## src/rtl/osd_text_writer_if.sv

```systemverilog
`default_nettype none
// ============================================================================
// Module  : osd_text_writer_if
// Brief   : Character/cursor/hex request bus and char-RAM write port of the
//           OSD text writer.
// Revision: 1.0
// ============================================================================
interface osd_text_writer_if;
    logic        ch_valid;
    logic        ch_ready;
    logic [7:0]  ch_data;
    logic        pos_set;
    logic [5:0]  pos_col;
    logic [4:0]  pos_row;
    logic        hex_valid;
    logic        hex_ready;
    logic [31:0] hex_value;
    logic [3:0]  hex_digits;
    logic [10:0] wr_addr;
    logic [7:0]  wr_data;
    logic        wr_en;
    logic        busy;
    logic [5:0]  cur_col;
    logic [4:0]  cur_row;

    modport master (
        output ch_valid, ch_data, pos_set, pos_col, pos_row,
               hex_valid, hex_value, hex_digits,
        input  ch_ready, hex_ready, wr_addr, wr_data, wr_en, busy, cur_col, cur_row
    );

    modport slave (
        input  ch_valid, ch_data, pos_set, pos_col, pos_row,
               hex_valid, hex_value, hex_digits,
        output ch_ready, hex_ready, wr_addr, wr_data, wr_en, busy, cur_col, cur_row
    );
endinterface
`default_nettype wire

```

## src/rtl/osd_text_writer.sv

```systemverilog
`default_nettype none
// ============================================================================
// Module  : osd_text_writer
// Brief   : Char-RAM write producer: text cursor, control codes, RAM clear and
//           hex printing (hex path built only when OSD_HEX_PRINT_EN is defined).
// Revision: 1.0
// ============================================================================
module osd_text_writer #(
    parameter int         COLS           = 40,
    parameter int         ROWS           = 30,
    parameter int         CHAR_RAM_SIZE  = COLS * ROWS,
    parameter logic [7:0] CLEAR_CHAR     = 8'h20,
    parameter bit         CLEAR_ON_RESET = 1'b1
) (
    input wire clk,
    input wire reset,
    osd_text_writer_if.slave bus
);

    typedef enum logic [1:0] {
        S_IDLE  = 2'd0,
        S_CLEAR = 2'd1,
        S_HEX   = 2'd2
    } state_t;

    localparam logic [5:0]  c_COL_MAX  = 6'(COLS - 1);
    localparam logic [4:0]  c_ROW_MAX  = 5'(ROWS - 1);
    localparam logic [10:0] c_COLS     = 11'(COLS);
    localparam logic [10:0] c_CLR_LAST = 11'(CHAR_RAM_SIZE - 1);

    state_t      r_state, w_state_nxt;
    logic        r_idle;
    logic        r_busy;
    logic        r_wr_en, w_wr_en_nxt;
    logic [10:0] r_wr_addr, w_wr_addr_nxt;
    logic [7:0]  r_wr_data, w_wr_data_nxt;
    logic [5:0]  r_col, w_col_nxt;
    logic [4:0]  r_row, w_row_nxt;
    logic [10:0] r_clr_addr, w_clr_addr_nxt;

    logic        w_ch_ready, w_hex_ready, w_ch_fire, w_hex_fire;
    logic        w_col_last;
    logic [4:0]  w_row_inc, w_adv_row;
    logic [5:0]  w_adv_col;
    logic [10:0] w_cur_addr;

    // Readiness is a registered idle flag, gated by same-cycle higher-priority inputs.
    assign w_ch_ready  = r_idle && !bus.pos_set;
    assign w_hex_ready = r_idle && !bus.pos_set && !bus.ch_valid;
    assign w_ch_fire   = bus.ch_valid && w_ch_ready;
    assign w_hex_fire  = bus.hex_valid && w_hex_ready;

    assign w_col_last = (r_col == c_COL_MAX);
    assign w_row_inc  = (r_row == c_ROW_MAX) ? 5'd0 : r_row + 5'd1;
    assign w_adv_col  = w_col_last ? 6'd0 : r_col + 6'd1;
    assign w_adv_row  = w_col_last ? w_row_inc : r_row;
    assign w_cur_addr = 11'(r_row) * c_COLS + 11'(r_col);

`ifdef OSD_HEX_PRINT_EN
    logic [31:0] r_hex_sh, w_hex_sh_nxt;
    logic [3:0]  r_hex_cnt, w_hex_cnt_nxt;
    logic [3:0]  w_hex_n;
    logic [5:0]  w_hex_shamt;

    function automatic logic [7:0] hex_ascii(input logic [3:0] n);
        hex_ascii = (n < 4'd10) ? (8'h30 + {4'h0, n}) : (8'h37 + {4'h0, n});
    endfunction

    assign w_hex_n     = (bus.hex_digits == 4'd0 || bus.hex_digits > 4'd8) ? 4'd8 : bus.hex_digits;
    // Left-align the printed digits so each step emits the top nibble.
    assign w_hex_shamt = {4'd8 - w_hex_n, 2'b00};
`else
    logic w_unused_hex;
    assign w_unused_hex = ^{bus.hex_value, bus.hex_digits};
`endif

    always_comb begin
        w_state_nxt    = r_state;
        w_col_nxt      = r_col;
        w_row_nxt      = r_row;
        w_wr_en_nxt    = 1'b0;
        w_wr_addr_nxt  = r_wr_addr;
        w_wr_data_nxt  = r_wr_data;
        w_clr_addr_nxt = r_clr_addr;
`ifdef OSD_HEX_PRINT_EN
        w_hex_sh_nxt   = r_hex_sh;
        w_hex_cnt_nxt  = r_hex_cnt;
`endif
        case (r_state)
            S_IDLE: begin
                if (bus.pos_set) begin
                    w_col_nxt = (bus.pos_col > c_COL_MAX) ? c_COL_MAX : bus.pos_col;
                    w_row_nxt = (bus.pos_row > c_ROW_MAX) ? c_ROW_MAX : bus.pos_row;
                end else if (w_ch_fire) begin
                    case (bus.ch_data)
                        8'h0D: w_col_nxt = 6'd0;
                        8'h0A: begin
                            w_col_nxt = 6'd0;
                            w_row_nxt = w_row_inc;
                        end
                        8'h0C: begin
                            w_state_nxt    = S_CLEAR;
                            w_col_nxt      = 6'd0;
                            w_row_nxt      = 5'd0;
                            w_clr_addr_nxt = 11'd0;
                        end
                        default: begin
                            w_wr_en_nxt   = 1'b1;
                            w_wr_addr_nxt = w_cur_addr;
                            w_wr_data_nxt = bus.ch_data;
                            w_col_nxt     = w_adv_col;
                            w_row_nxt     = w_adv_row;
                        end
                    endcase
                end else if (w_hex_fire) begin
`ifdef OSD_HEX_PRINT_EN
                    w_state_nxt   = S_HEX;
                    w_hex_sh_nxt  = bus.hex_value << w_hex_shamt;
                    w_hex_cnt_nxt = w_hex_n;
`endif
                end
            end
            S_CLEAR: begin
                w_wr_en_nxt   = 1'b1;
                w_wr_addr_nxt = r_clr_addr;
                w_wr_data_nxt = CLEAR_CHAR;
                if (r_clr_addr == c_CLR_LAST) begin
                    w_state_nxt    = S_IDLE;
                    w_clr_addr_nxt = 11'd0;
                end else begin
                    w_clr_addr_nxt = r_clr_addr + 11'd1;
                end
            end
`ifdef OSD_HEX_PRINT_EN
            S_HEX: begin
                w_wr_en_nxt   = 1'b1;
                w_wr_addr_nxt = w_cur_addr;
                w_wr_data_nxt = hex_ascii(r_hex_sh[31:28]);
                w_hex_sh_nxt  = {r_hex_sh[27:0], 4'h0};
                w_hex_cnt_nxt = r_hex_cnt - 4'd1;
                w_col_nxt     = w_adv_col;
                w_row_nxt     = w_adv_row;
                if (r_hex_cnt == 4'd1) begin
                    w_state_nxt = S_IDLE;
                end
            end
`endif
            default: w_state_nxt = S_IDLE;
        endcase
    end

    always_ff @(posedge clk) begin
        if (reset) begin
            r_state <= CLEAR_ON_RESET ? S_CLEAR : S_IDLE;
        end else begin
            r_state <= w_state_nxt;
        end
    end

    always_ff @(posedge clk) begin
        if (reset) begin
            r_idle     <= 1'b0;
            r_busy     <= 1'b0;
            r_wr_en    <= 1'b0;
            r_wr_addr  <= 11'd0;
            r_wr_data  <= 8'd0;
            r_col      <= 6'd0;
            r_row      <= 5'd0;
            r_clr_addr <= 11'd0;
`ifdef OSD_HEX_PRINT_EN
            r_hex_sh   <= 32'd0;
            r_hex_cnt  <= 4'd0;
`endif
        end else begin
            // busy marks the cycles carrying clear/hex writes; ready waits until they end.
            r_idle     <= (w_state_nxt == S_IDLE) && (r_state == S_IDLE);
            r_busy     <= (r_state != S_IDLE);
            r_wr_en    <= w_wr_en_nxt;
            r_wr_addr  <= w_wr_addr_nxt;
            r_wr_data  <= w_wr_data_nxt;
            r_col      <= w_col_nxt;
            r_row      <= w_row_nxt;
            r_clr_addr <= w_clr_addr_nxt;
`ifdef OSD_HEX_PRINT_EN
            r_hex_sh   <= w_hex_sh_nxt;
            r_hex_cnt  <= w_hex_cnt_nxt;
`endif
        end
    end

    assign bus.ch_ready  = w_ch_ready;
    assign bus.hex_ready = w_hex_ready;
    assign bus.wr_en     = r_wr_en;
    assign bus.wr_addr   = r_wr_addr;
    assign bus.wr_data   = r_wr_data;
    assign bus.busy      = r_busy;
    assign bus.cur_col   = r_col;
    assign bus.cur_row   = r_row;

endmodule
`default_nettype wire
```

## src/flat_wrapper.sv

```systemverilog
// flat-port wrapper written by rule: the top's interface ports become plain ports
module osd_text_writer_flat 
#(
    parameter int         COLS           = 40,
    parameter int         ROWS           = 30,
    parameter int         CHAR_RAM_SIZE  = COLS * ROWS,
    parameter logic [7:0] CLEAR_CHAR     = 8'h20,
    parameter bit         CLEAR_ON_RESET = 1'b1
)
  (clk, reset, bus_ch_valid, bus_ch_data, bus_pos_set, bus_pos_col, bus_pos_row, bus_hex_valid, bus_hex_value, bus_hex_digits, bus_ch_ready, bus_hex_ready, bus_wr_addr, bus_wr_data, bus_wr_en, bus_busy, bus_cur_col, bus_cur_row);
  osd_text_writer_if bus_i ();
  input wire clk;
  input wire reset;
  input wire logic [$bits(bus_i.ch_valid)-1:0] bus_ch_valid;
  input wire logic [$bits(bus_i.ch_data)-1:0] bus_ch_data;
  input wire logic [$bits(bus_i.pos_set)-1:0] bus_pos_set;
  input wire logic [$bits(bus_i.pos_col)-1:0] bus_pos_col;
  input wire logic [$bits(bus_i.pos_row)-1:0] bus_pos_row;
  input wire logic [$bits(bus_i.hex_valid)-1:0] bus_hex_valid;
  input wire logic [$bits(bus_i.hex_value)-1:0] bus_hex_value;
  input wire logic [$bits(bus_i.hex_digits)-1:0] bus_hex_digits;
  output wire logic [$bits(bus_i.ch_ready)-1:0] bus_ch_ready;
  output wire logic [$bits(bus_i.hex_ready)-1:0] bus_hex_ready;
  output wire logic [$bits(bus_i.wr_addr)-1:0] bus_wr_addr;
  output wire logic [$bits(bus_i.wr_data)-1:0] bus_wr_data;
  output wire logic [$bits(bus_i.wr_en)-1:0] bus_wr_en;
  output wire logic [$bits(bus_i.busy)-1:0] bus_busy;
  output wire logic [$bits(bus_i.cur_col)-1:0] bus_cur_col;
  output wire logic [$bits(bus_i.cur_row)-1:0] bus_cur_row;
  assign bus_i.ch_valid = bus_ch_valid;
  assign bus_i.ch_data = bus_ch_data;
  assign bus_i.pos_set = bus_pos_set;
  assign bus_i.pos_col = bus_pos_col;
  assign bus_i.pos_row = bus_pos_row;
  assign bus_i.hex_valid = bus_hex_valid;
  assign bus_i.hex_value = bus_hex_value;
  assign bus_i.hex_digits = bus_hex_digits;
  assign bus_ch_ready = bus_i.ch_ready;
  assign bus_hex_ready = bus_i.hex_ready;
  assign bus_wr_addr = bus_i.wr_addr;
  assign bus_wr_data = bus_i.wr_data;
  assign bus_wr_en = bus_i.wr_en;
  assign bus_busy = bus_i.busy;
  assign bus_cur_col = bus_i.cur_col;
  assign bus_cur_row = bus_i.cur_row;
  osd_text_writer #(.COLS(COLS), .ROWS(ROWS), .CHAR_RAM_SIZE(CHAR_RAM_SIZE), .CLEAR_CHAR(CLEAR_CHAR), .CLEAR_ON_RESET(CLEAR_ON_RESET)) u_core (.clk(clk), .reset(reset), .bus(bus_i));
endmodule
```

## config.mk

```make
export PLATFORM = ihp-sg13g2
export DESIGN_NAME = osd_text_writer_flat
export DESIGN_NICKNAME = d
export VERILOG_FILES = /design/src/rtl/osd_text_writer_if.sv /design/src/rtl/osd_text_writer.sv /design/src/flat_wrapper.sv
export SDC_FILE = /design/constraint.sdc
export NUM_CORES = 1
export LEC_CHECK = 0
export BUFFER_PORTS_ARGS = -buffer_cell sg13g2_buf_2
export CAP_MARGIN = 10
export CORE_MARGIN = 20
export CORE_UTILIZATION = 43
export DETAILED_ROUTE_END_ITERATION = 7
export PLACE_DENSITY = 0.78
export SLEW_MARGIN = 25
export SYNTH_ARGS = -nofsm -noshare
export SYNTH_HDL_FRONTEND = slang
export SYNTH_SLANG_ARGS = --single-unit
```

## constraint.sdc

```tcl
create_clock -name clk -period 3.6 [get_ports clk]
set_input_delay 0.18 -clock clk [delete_from_list [all_inputs] [get_ports clk]]
set_output_delay 0.18 -clock clk [all_outputs]
set_load 0.01 [all_outputs]
```

==> results of run 1 <==
==> critical path, stage by stage, from the launching register on <==
cell	delay, ps
dfrbpq_1	240
buf_1	190
nand2_1	110
a221oi_1	420
or2_2	230
o21ai_1	80
a221oi_1	190
a21oi_1	140
==> final timing paths <==
path                               from               endpoint  depth (start not counted)
setup / recovery  u_core.bus.cur_col[4]  u_core.bus.wr_addr[8]                          7
hold / removal           bus_ch_data[4]  u_core.bus.wr_data[4]                          3
setup reg to reg  u_core.bus.cur_col[4]  u_core.bus.wr_addr[8]                          7
hold reg to reg   u_core.bus.wr_data[5]  u_core.bus.wr_data[5]                          2
==> stage by stage <==
stage	instances	area, sq um
after detailed placement	485	6200
after global placement	485	6200
final	497	6340
after global routing	497	6340
after floorplan	427	5790
after CTS	497	6340
==> routing by layer <==
metal / GRT usage [%] / share of wire [%] / wire [um] / vias to the layer above
Metal1: - / - / - / 1560
Metal2: 20.0 / 54 / 6550 / 1413
Metal3: 9.30 / 38 / 4590 / 151
Metal4: 0.156 / 7.1 / 857 / 3
Metal5: 0 / 0.35 / 42 / -
==> layout make-up <==
class                      instances  area, sq um  share of cell area (%)
inverter                          17         92.5                    1.46
clock buffer                       9          131                    2.06
timing repair buffer              83          704                    11.1
multi-input combinational        295         2870                    45.2
tie                               45          327                    5.15
clock inverter                     3         16.3                   0.257
sequential                        45         2200                    34.8
==> power by group <==
part / internal [mW] / switching, mW / total (mW)
Combinational: 0.0170 / 0.0303 / 0.0473
Clock: 0.0945 / 0.116 / 0.210
Sequential: 0.677 / 0.00297 / 0.680
Total: 0.788 / 0.149 / 0.937
==> registers in the layout (all words and copies together), names as in the netlist <==
register	count
u_core.bus.wr_data	8
u_core.r_state	1
u_core.r_clr_addr	11
u_core.bus.wr_en	1
u_core.r_idle	1
u_core.bus.cur_col	6
u_core.bus.wr_addr	11
u_core.bus.cur_row	5
u_core.bus.busy	1
==> cells in the final DEF (no fill, tap or decap) <==
master / count
nor4_2: 1
mux2_1: 6
tiehi: 45
dfrbpq_1: 45
or3_1: 2
nand3_1: 11
and2_1: 14
a22oi_1: 21
or2_2: 2
nand2b_1: 11
and3_2: 1
buf_4: 9
or4_1: 3
a21oi_2: 1
xnor2_1: 9
nor2_2: 2
inv_1: 20
nand3b_1: 6
nor4_1: 4
or2_1: 5
buf_2: 56
and4_1: 1
a21o_1: 7
a221oi_1: 10
buf_1: 27
and3_1: 2
nor2_1: 44
xor2_1: 3
nor3_1: 6
nor2b_1: 9
nand2_1: 38
o21ai_1: 41
a21oi_1: 30
nand4_1: 5
==> logic make-up after synthesis <==
logic type             Yosys count
XOR/XNOR                        12
multiplexers                     6
flip-flops                      45
AND/OR/NAND/NOR                167
AO/OA/AOI/OAI                  110
other                            1
buffers and inverters           42
==> metrics.md, run 1 <==
| Metric | Value |
|---|---|
| Vias after detailed routing | `3127` |
| First-pass GRT wire length | `19000 um` |
| DP Wirelength | `9670 um` |
| Fill cells | `746` |
| Post-CTS Resized | `0` |
| Total power | `0.937 mW` |
| Setup repair bufs after CTS | `0` |
| Syn_area_per_cell | `14.3 sq um` |
| Final Cycle Share | `48.7%` |
| Fmax achieved | `0.571 GHz` |
| Peak VDD IR | `2.15 mV` |
| Multiplexer share of the synthesized area | `1.99%` |
| Post-Syn Area | `5470 sq um` |
| Cell taking the most area after synthesis | `dfrbpq_1` |
| Largest family of logic cells by synthesized area | `simple AND/OR/NAND/NOR gates` |
| Top_reg_cell synth | `dfrbpq_1` |
| Final Skew | `7.42 ps` |
| Setup repair after global routing missed its margin | `false` |
| Largest net degree at the start of global routing | `9` |
| Min-delay worst type | `primary input to flop` |
| Outcome | `complete, no violations` |
| Post-route DRC | `0` |
| Final setup vio count | `0` |
| Compound-cell area share of the yosys netlist | `20.5%` |
| Top cell type's share of synthesized area | `40.3%` |
| Worst EP required | `3690 ps` |
| Synth top cells by count | `dfrbpq_1, nor2_1, o21ai_1` |
| Ant. Diodes | `0` |
| Synth warn | `1` |
| Vias in the first global route | `2919` |
| Port bufs | `56` |
| Initial DRC Count | `204` |
| Final core utilization | `51.5%` |
| Worst Tran Pin Value | `544 ps` |
| Leak | `392 nW` |
| Sink Count | `45` |
| Max-fanout violation count | `0` |
| Simple-gate area share of the yosys netlist | `26.8%` |
| Initial antenna violation count | `0` |
| Max cap viols | `0` |
| I/O Pins | `94` |
| Critical Path AT | `1850 ps` |
| Seq/Total Area, Yosys | `40.3%` |
| GRT overflow | `0` |
| Setup ws final | `1850 ps` |
| XOR/XNOR Fraction of Synth Area | `3.18%` |
| Fin crit period | `1750 ps` |
| Root Driver | `buf_4` |
| Crit end category | `flop` |
| Global Route Usage Sum | `7.03%` |
| Initial Util | `44.4%` |
| Slew HR | `78.3%` |
| Full die area | `23300 sq um` |
| Reg clk slew, reported paths | `50 ps` |
| Via density | `6.29` |
| Layout Nets | `556` |
| Setup TNS Final | `0 ps` |
| Clock Latency Late Sink | `230 ps` |
| Crit-path max FO | `8` |
| Die Y-Extent | `153 um` |
| CP Launch Type | `flop` |
| Top cells by area, synth | `dfrbpq_1, o21ai_1, nor2_1` |
| Synth Instances | `383` |
| Routability-driven placement congestion ratio | `0.491` |
| Final wirelength | `12000 um` |
| Routed len/inst | `24.2 um` |
| Final hold slack | `152 ps` |
| Synthesis-to-layout area growth | `16.0%` |
| Share of cells above drive strength 1 | `14.5%` |
| Final Hold Viols | `0` |
| Die Wd | `153 um` |
| Yosys reg bits | `45` |
| Core box area | `12300 sq um` |
| DRT Pass-1 Iters | `4` |
| CTS Buf Count | `9` |
| Crit path kind | `flop to flop` |
| Hold buffers post-CTS | `0` |
| CTS tree | `built` |
| Rows | `29` |
| Routed Antenna Nets | `0` |
| Setup WS pre-CTS | `1910 ps` |
| Worst reg2reg setup slack | `1850 ps` |
| Clk buf depth | `2` |
| Pwr Density | `148 nW/um^2` |
| Max-slew violation count | `0` |
| # Taps | `0` |
| H-tree depth | `3` |
| Most numerous cell in the Yosys netlist | `dfrbpq_1` |
| Distinct cells, synth | `36` |
(Power assumes the default switching activity.)
==> inputs of run 2 (changes only) <==
- PLACE_DENSITY: 0.78 -> 0.8
- clock period: 3.6 -> 1.6 ns (I/O delays scaled with it)
==> run 2 against run 1 <==
  * Clock power increased by 120%
  * Sequential share of layout area decreased by 0.31 points
  * Clock skew decreased by 0.98 ps
  * Maximum frequency increased by 20%
  * Core utilization increased by 0.46 points
  * Combinational power increased by 130%
==> metrics.md, run 2 (synthesized netlist as in run 1, its figures left out) <==
| Metric | Value |
|---|---|
| Final Skew | `6.44 ps` |
| Setup TNS Final | `0 ps` |
| Final Cycle Share | `91.5%` |
| Routability-driven placement congestion ratio | `0.491` |
| Leak | `390 nW` |
| CTS Buf Count | `9` |
| Pwr Density | `329 nW/um^2` |
| Slowest CP cell | `dfrbpq_1` |
| Via density | `6.06` |
| Sink Count | `45` |
| Die Y-Extent | `153 um` |
| Root Driver | `buf_4` |
| Crit path kind | `flop to flop` |
| Final Hold Viols | `0` |
| Initial Util | `44.4%` |
| CP Cell Sequence | `and3_2 -> nand3_1 -> a21o_1 -> a221oi_1 -> buf_1 -> and2_1 -> a221oi_1` |
| Metal4 Wirelength | `705 um` |
| Max-slew violation count | `0` |
| DRT Metal2 WL | `6650 um` |
| Final setup vio count | `0` |
| GRT overflow | `0` |
| Reg clk slew, reported paths | `50 ps` |
| Die Wd | `153 um` |
| Total power | `2.11 mW` |
| Setup repair after global routing missed its margin | `false` |
| Most frequent cells in the layout | `buf_2, dfrbpq_1, tiehi` |
| CTS tree | `built` |
| CP dominant cell by count | `a221oi_1` |
| GR Util Metal4 | `0.351%` |
| I/O Pins | `94` |
| Rows | `29` |
| Clock Latency Late Sink | `240 ps` |
| Fill cells | `732` |
| Metal2 usage | `19.5%` |
| Fmax achieved | `0.683 GHz` |
| Initial antenna violation count | `0` |
| CP Launch Type | `flop` |
| Peak VDD IR | `2.82 mV` |
| Outcome | `complete, no violations` |
| Port bufs | `56` |
| Delay of the slowest critical-path stage | `260 ps` |
| Leading cell type in the layout, fill and taps excluded | `buf_2` |
| Core box area | `12300 sq um` |
| Max cap viols | `0` |
| Max-fanout violation count | `0` |
| Vias in the first global route | `2929` |
| Slew HR | `86.3%` |
| Fin crit period | `1460 ps` |
| Metal3 usage | `9.26%` |
| Critical Path AT | `1570 ps` |
| Layout Nets | `562` |
| Metal3 WL | `4520 um` |
| Crit-path max FO | `8` |
| Layer with the highest usage | `Metal2` |
| Routed len/inst | `23.6 um` |
| Routed Antenna Nets | `0` |
| DRT Pass-1 Iters | `4` |
| H-tree depth | `3` |
| First-pass GRT wire length | `18800 um` |
| Initial DRC Count | `218` |
| # Taps | `0` |
| Vias after detailed routing | `3046` |
| Share of cells above drive strength 1 | `14.7%` |
| Ant. Diodes | `0` |
| Post-route DRC | `0` |
| Final wirelength | `11900 um` |
| Global Route Usage Sum | `6.94%` |
| Worst EP required | `1700 ps` |
| DP Wirelength | `9650 um` |
| Clk buf depth | `2` |
| Synthesis-to-layout area growth | `17.0%` |
| Min-delay worst type | `primary input to flop` |
| Full die area | `23300 sq um` |
| Largest net degree at the start of global routing | `9` |
| Crit end category | `flop` |
| Worst Tran Pin Value | `343 ps` |
## run 2: layout make-up
type	count	area [sq um]	area share [%]
Inverter	17	92.5	1.45
Clock inverter	3	16.3	0.255
Clock buffer	9	131	2.04
Tie cell	45	327	5.10
Timing Repair Buffer	89	760	11.9
Multi-Input combinational cell	295	2870	44.8
Sequential cell	45	2200	34.4
## run 2: path summary, 6_finish.rpt
| kind | start | to | slack (ps) | cells past startpoint |
|---|---|---|---|---|
| worst min-delay path | bus_ch_data[6] | u_core.bus.wr_data[6] | 50 | 3 |
| worst min register to register | u_core.bus.wr_data[5] | u_core.bus.wr_data[5] | 290 | 2 |
| worst max register to register | u_core.bus.cur_col[0] | u_core.bus.cur_row[2] | 140 | 7 |
| worst max-delay path | u_core.bus.cur_col[0] | u_core.bus.cur_row[2] | 140 | 7 |
## run 2: report_power, final
part	internal, mW	switching (mW)	total, mW
registers	1.52	0.00710	1.53
clock network	0.212	0.257	0.470
logic	0.0401	0.0675	0.108
total	1.78	0.331	2.11
## run 2: metal layers
layer	vias to the layer above	part of all wire, %
Metal4	2	5.9
Metal1	1572	-
Metal5	-	0.050
Metal3	135	38
Metal2	1337	56
## run 2: worst max-delay path: cells and delay by family, from the launching register on
family	cells	cell delay (ps)
simple gates	3	510
flops	1	260
buf+inv	1	180
compound gates	3	390
## run 2: through the flow
stage	hold WS, ps	worst slack (ps)	cells	util [%]	instance area, sq um
floorplan	167	275	427	-	5790
global placement	235	173	490	50.6	6230
detailed placement	238	150	490	50.6	6230
CTS	31.2	115	503	52.0	6400
global route	24.4	11.8	503	52.0	6400
finish	47.0	135	503	52.0	6400
## run 2: repair_timing
item | 4_1_cts | 5_1_grt
setup buffers | 0 | 0
setup endpoints to repair | 0 | 1
hold buffers | 1 | 0
endpoints found under the hold margin | 2 | 0
resized for setup | 0 | 1
==> inputs of run 3 (changes only) <==
- PLACE_DENSITY: 0.8 -> 0.7
==> run 3 against run 2 <==
  * Die area unchanged
  * Cell count decreased by 0.20%
  * First-iteration DRC count is 32% lower
  * Flip-flop and latch count unchanged
==> metrics.md, run 3 (synthesized netlist as in run 1, its figures left out) <==
| Metric | Value |
|---|---|
| Core box area | `12300 sq um` |
| Bufs and invs on worst path | `1` |
| Fmax achieved | `0.697 GHz` |
| Initial antenna violation count | `0` |
| Routed len/inst | `24.4 um` |
| Fin crit period | `1430 ps` |
| CTS Buf Count | `9` |
| GRT overflow | `0` |
| Reg2Reg Depth | `7` |
| Slowest CP cell | `dfrbpq_1` |
| FF+latch area | `2200 sq um` |
| FF-to-FF End | `u_core.bus.cur_row[2]` |
| Crit path kind | `flop to flop` |
| Peak VDD IR | `3.38 mV` |
| Reg clk slew, reported paths | `50 ps` |
| Outcome | `complete, no violations` |
| CP dominant cell by count | `a221oi_1` |
| Worst Tran Pin Value | `331 ps` |
| CP Launch Type | `flop` |
| Post-CTS Resized | `0` |
| Largest net degree at the start of global routing | `9` |
| Die Y-Extent | `153 um` |
| Ant. Diodes | `0` |
| Fill cells | `765` |
| Critical Path AT | `1540 ps` |
| # Taps | `0` |
| Worst hold start | `reset` |
| Slew HR | `86.8%` |
| Hold buffers post-CTS | `0` |
| Vias after detailed routing | `3081` |
| Port bufs | `56` |
| CTS tree | `built` |
| Synthesis-to-layout area growth | `16.6%` |
| Area of the multi-input gates | `2870 sq um` |
| Final hold slack | `19.8 ps` |
| Vias in the first global route | `2970` |
| Routability-driven placement congestion ratio | `0.479` |
| Sink Count | `45` |
| Layout Nets | `561` |
| Die Wd | `153 um` |
| Setup TNS Final | `0 ps` |
| Delay of the slowest critical-path stage | `250 ps` |
| Min-delay worst type | `primary input to flop` |
| Setup repair bufs after CTS | `0` |
| Final Hold Viols | `0` |
| Clock Latency Late Sink | `230 ps` |
| H-tree depth | `3` |
| Max-fanout violation count | `0` |
| Worst reg2reg setup slack | `170 ps` |
| DP Wirelength | `10000 um` |
| Hold Crit Depth | `2` |
| Global Route Usage Sum | `7.05%` |
| Root Driver | `buf_4` |
| Crit-path max FO | `8` |
| Worst EP required | `1710 ps` |
| Max-slew violation count | `0` |
| Routed Antenna Nets | `0` |
| FF-to-FF Start | `u_core.bus.cur_col[0]` |
| Final Cycle Share | `89.7%` |
| Final setup vio count | `0` |
| I/O Pins | `94` |
| Initial DRC Count | `148` |
| Via density | `6.14` |
| Clk buf depth | `2` |
| Max cap viols | `0` |
| Final wirelength | `12300 um` |
| Pwr Density | `330 nW/um^2` |
| Full die area | `23300 sq um` |
| Leading cell type in the layout, fill and taps excluded | `buf_2` |
| Most frequent cells in the layout | `buf_2, dfrbpq_1, tiehi` |
| Crit end category | `flop` |
| Rows | `29` |
| CP Cell Sequence | `and3_2 -> nand3_1 -> a21o_1 -> a221oi_1 -> buf_1 -> and2_1 -> a221oi_1` |
| DRT Pass-1 Iters | `4` |
| Share of cells above drive strength 1 | `14.3%` |
| Initial Util | `44.4%` |
| First-pass GRT wire length | `19100 um` |
| Final Skew | `6.50 ps` |
| Setup repair after global routing missed its margin | `false` |
| Min-Delay Endpoint | `u_core.bus.wr_addr[6]` |
| CP top delay family | `simple AND/OR/NAND/NOR gates` |
| Post-route DRC | `0` |
| Leak | `389 nW` |
## run 3: area by class of cell
cell class	count	area share, %
sequential	45	34.6
timing repair buffer	88	11.6
multi-input combinational	295	45.0
clock buffer	9	2.05
tie	45	5.12
clock inverter	3	0.256
inverter	17	1.45
## run 3: worst reg2reg max path: stages (launching register included)
cell      delay (ps)
dfrbpq_1         250
and3_2           200
nand3_1          150
a21o_1           170
a221oi_1         130
buf_1            190
and2_1           140
a221oi_1          80
## run 3: metal layers
metal | GRT usage (%) | up-vias | wire, um
Metal5 | 0 | - | 0
Metal4 | 0 | 0 | 537
Metal3 | 9.57 | 108 | 4740
Metal2 | 19.9 | 1403 | 6980
Metal1 | - | 1570 | -
## run 3: how the worst max path moves through the flow
stage | startpoint | to | slack (ps) | depth (start not counted)
final | u_core.bus.cur_col[0] | u_core.bus.cur_row[2] | 170 | 7
after global routing | u_core.bus.cur_row[1] | u_core.bus.wr_addr[8] | 40 | 7
after CTS | u_core.bus.cur_row[1] | u_core.bus.wr_addr[8] | 160 | 7
after detailed placement | u_core.bus.cur_row[1] | u_core.bus.wr_addr[8] | 190 | 7
after global placement | u_core.bus.cur_col[0] | u_core.bus.cur_row[2] | 220 | 7
after floorplan | u_core.bus.cur_row[0] | u_core.bus.wr_addr[9] | 280 | 7
## run 3: stage by stage
step	std cells	power [mW]	cell area [sq um]	util, %	setup WS [ps]
global placement	490	1.65	6230	50.6	217
finish	502	2.10	6380	51.8	165
detailed placement	490	1.65	6230	50.6	191
global route	502	2.18	6380	51.8	44.4
floorplan	427	1.61	5790	-	275
CTS	502	2.11	6380	51.8	162
## run 3: report_power, final
group          internal (mW)  switching, mW
Combinational         0.0385         0.0684
Sequential              1.52        0.00711
Clock                  0.212          0.253
Total                   1.77          0.328
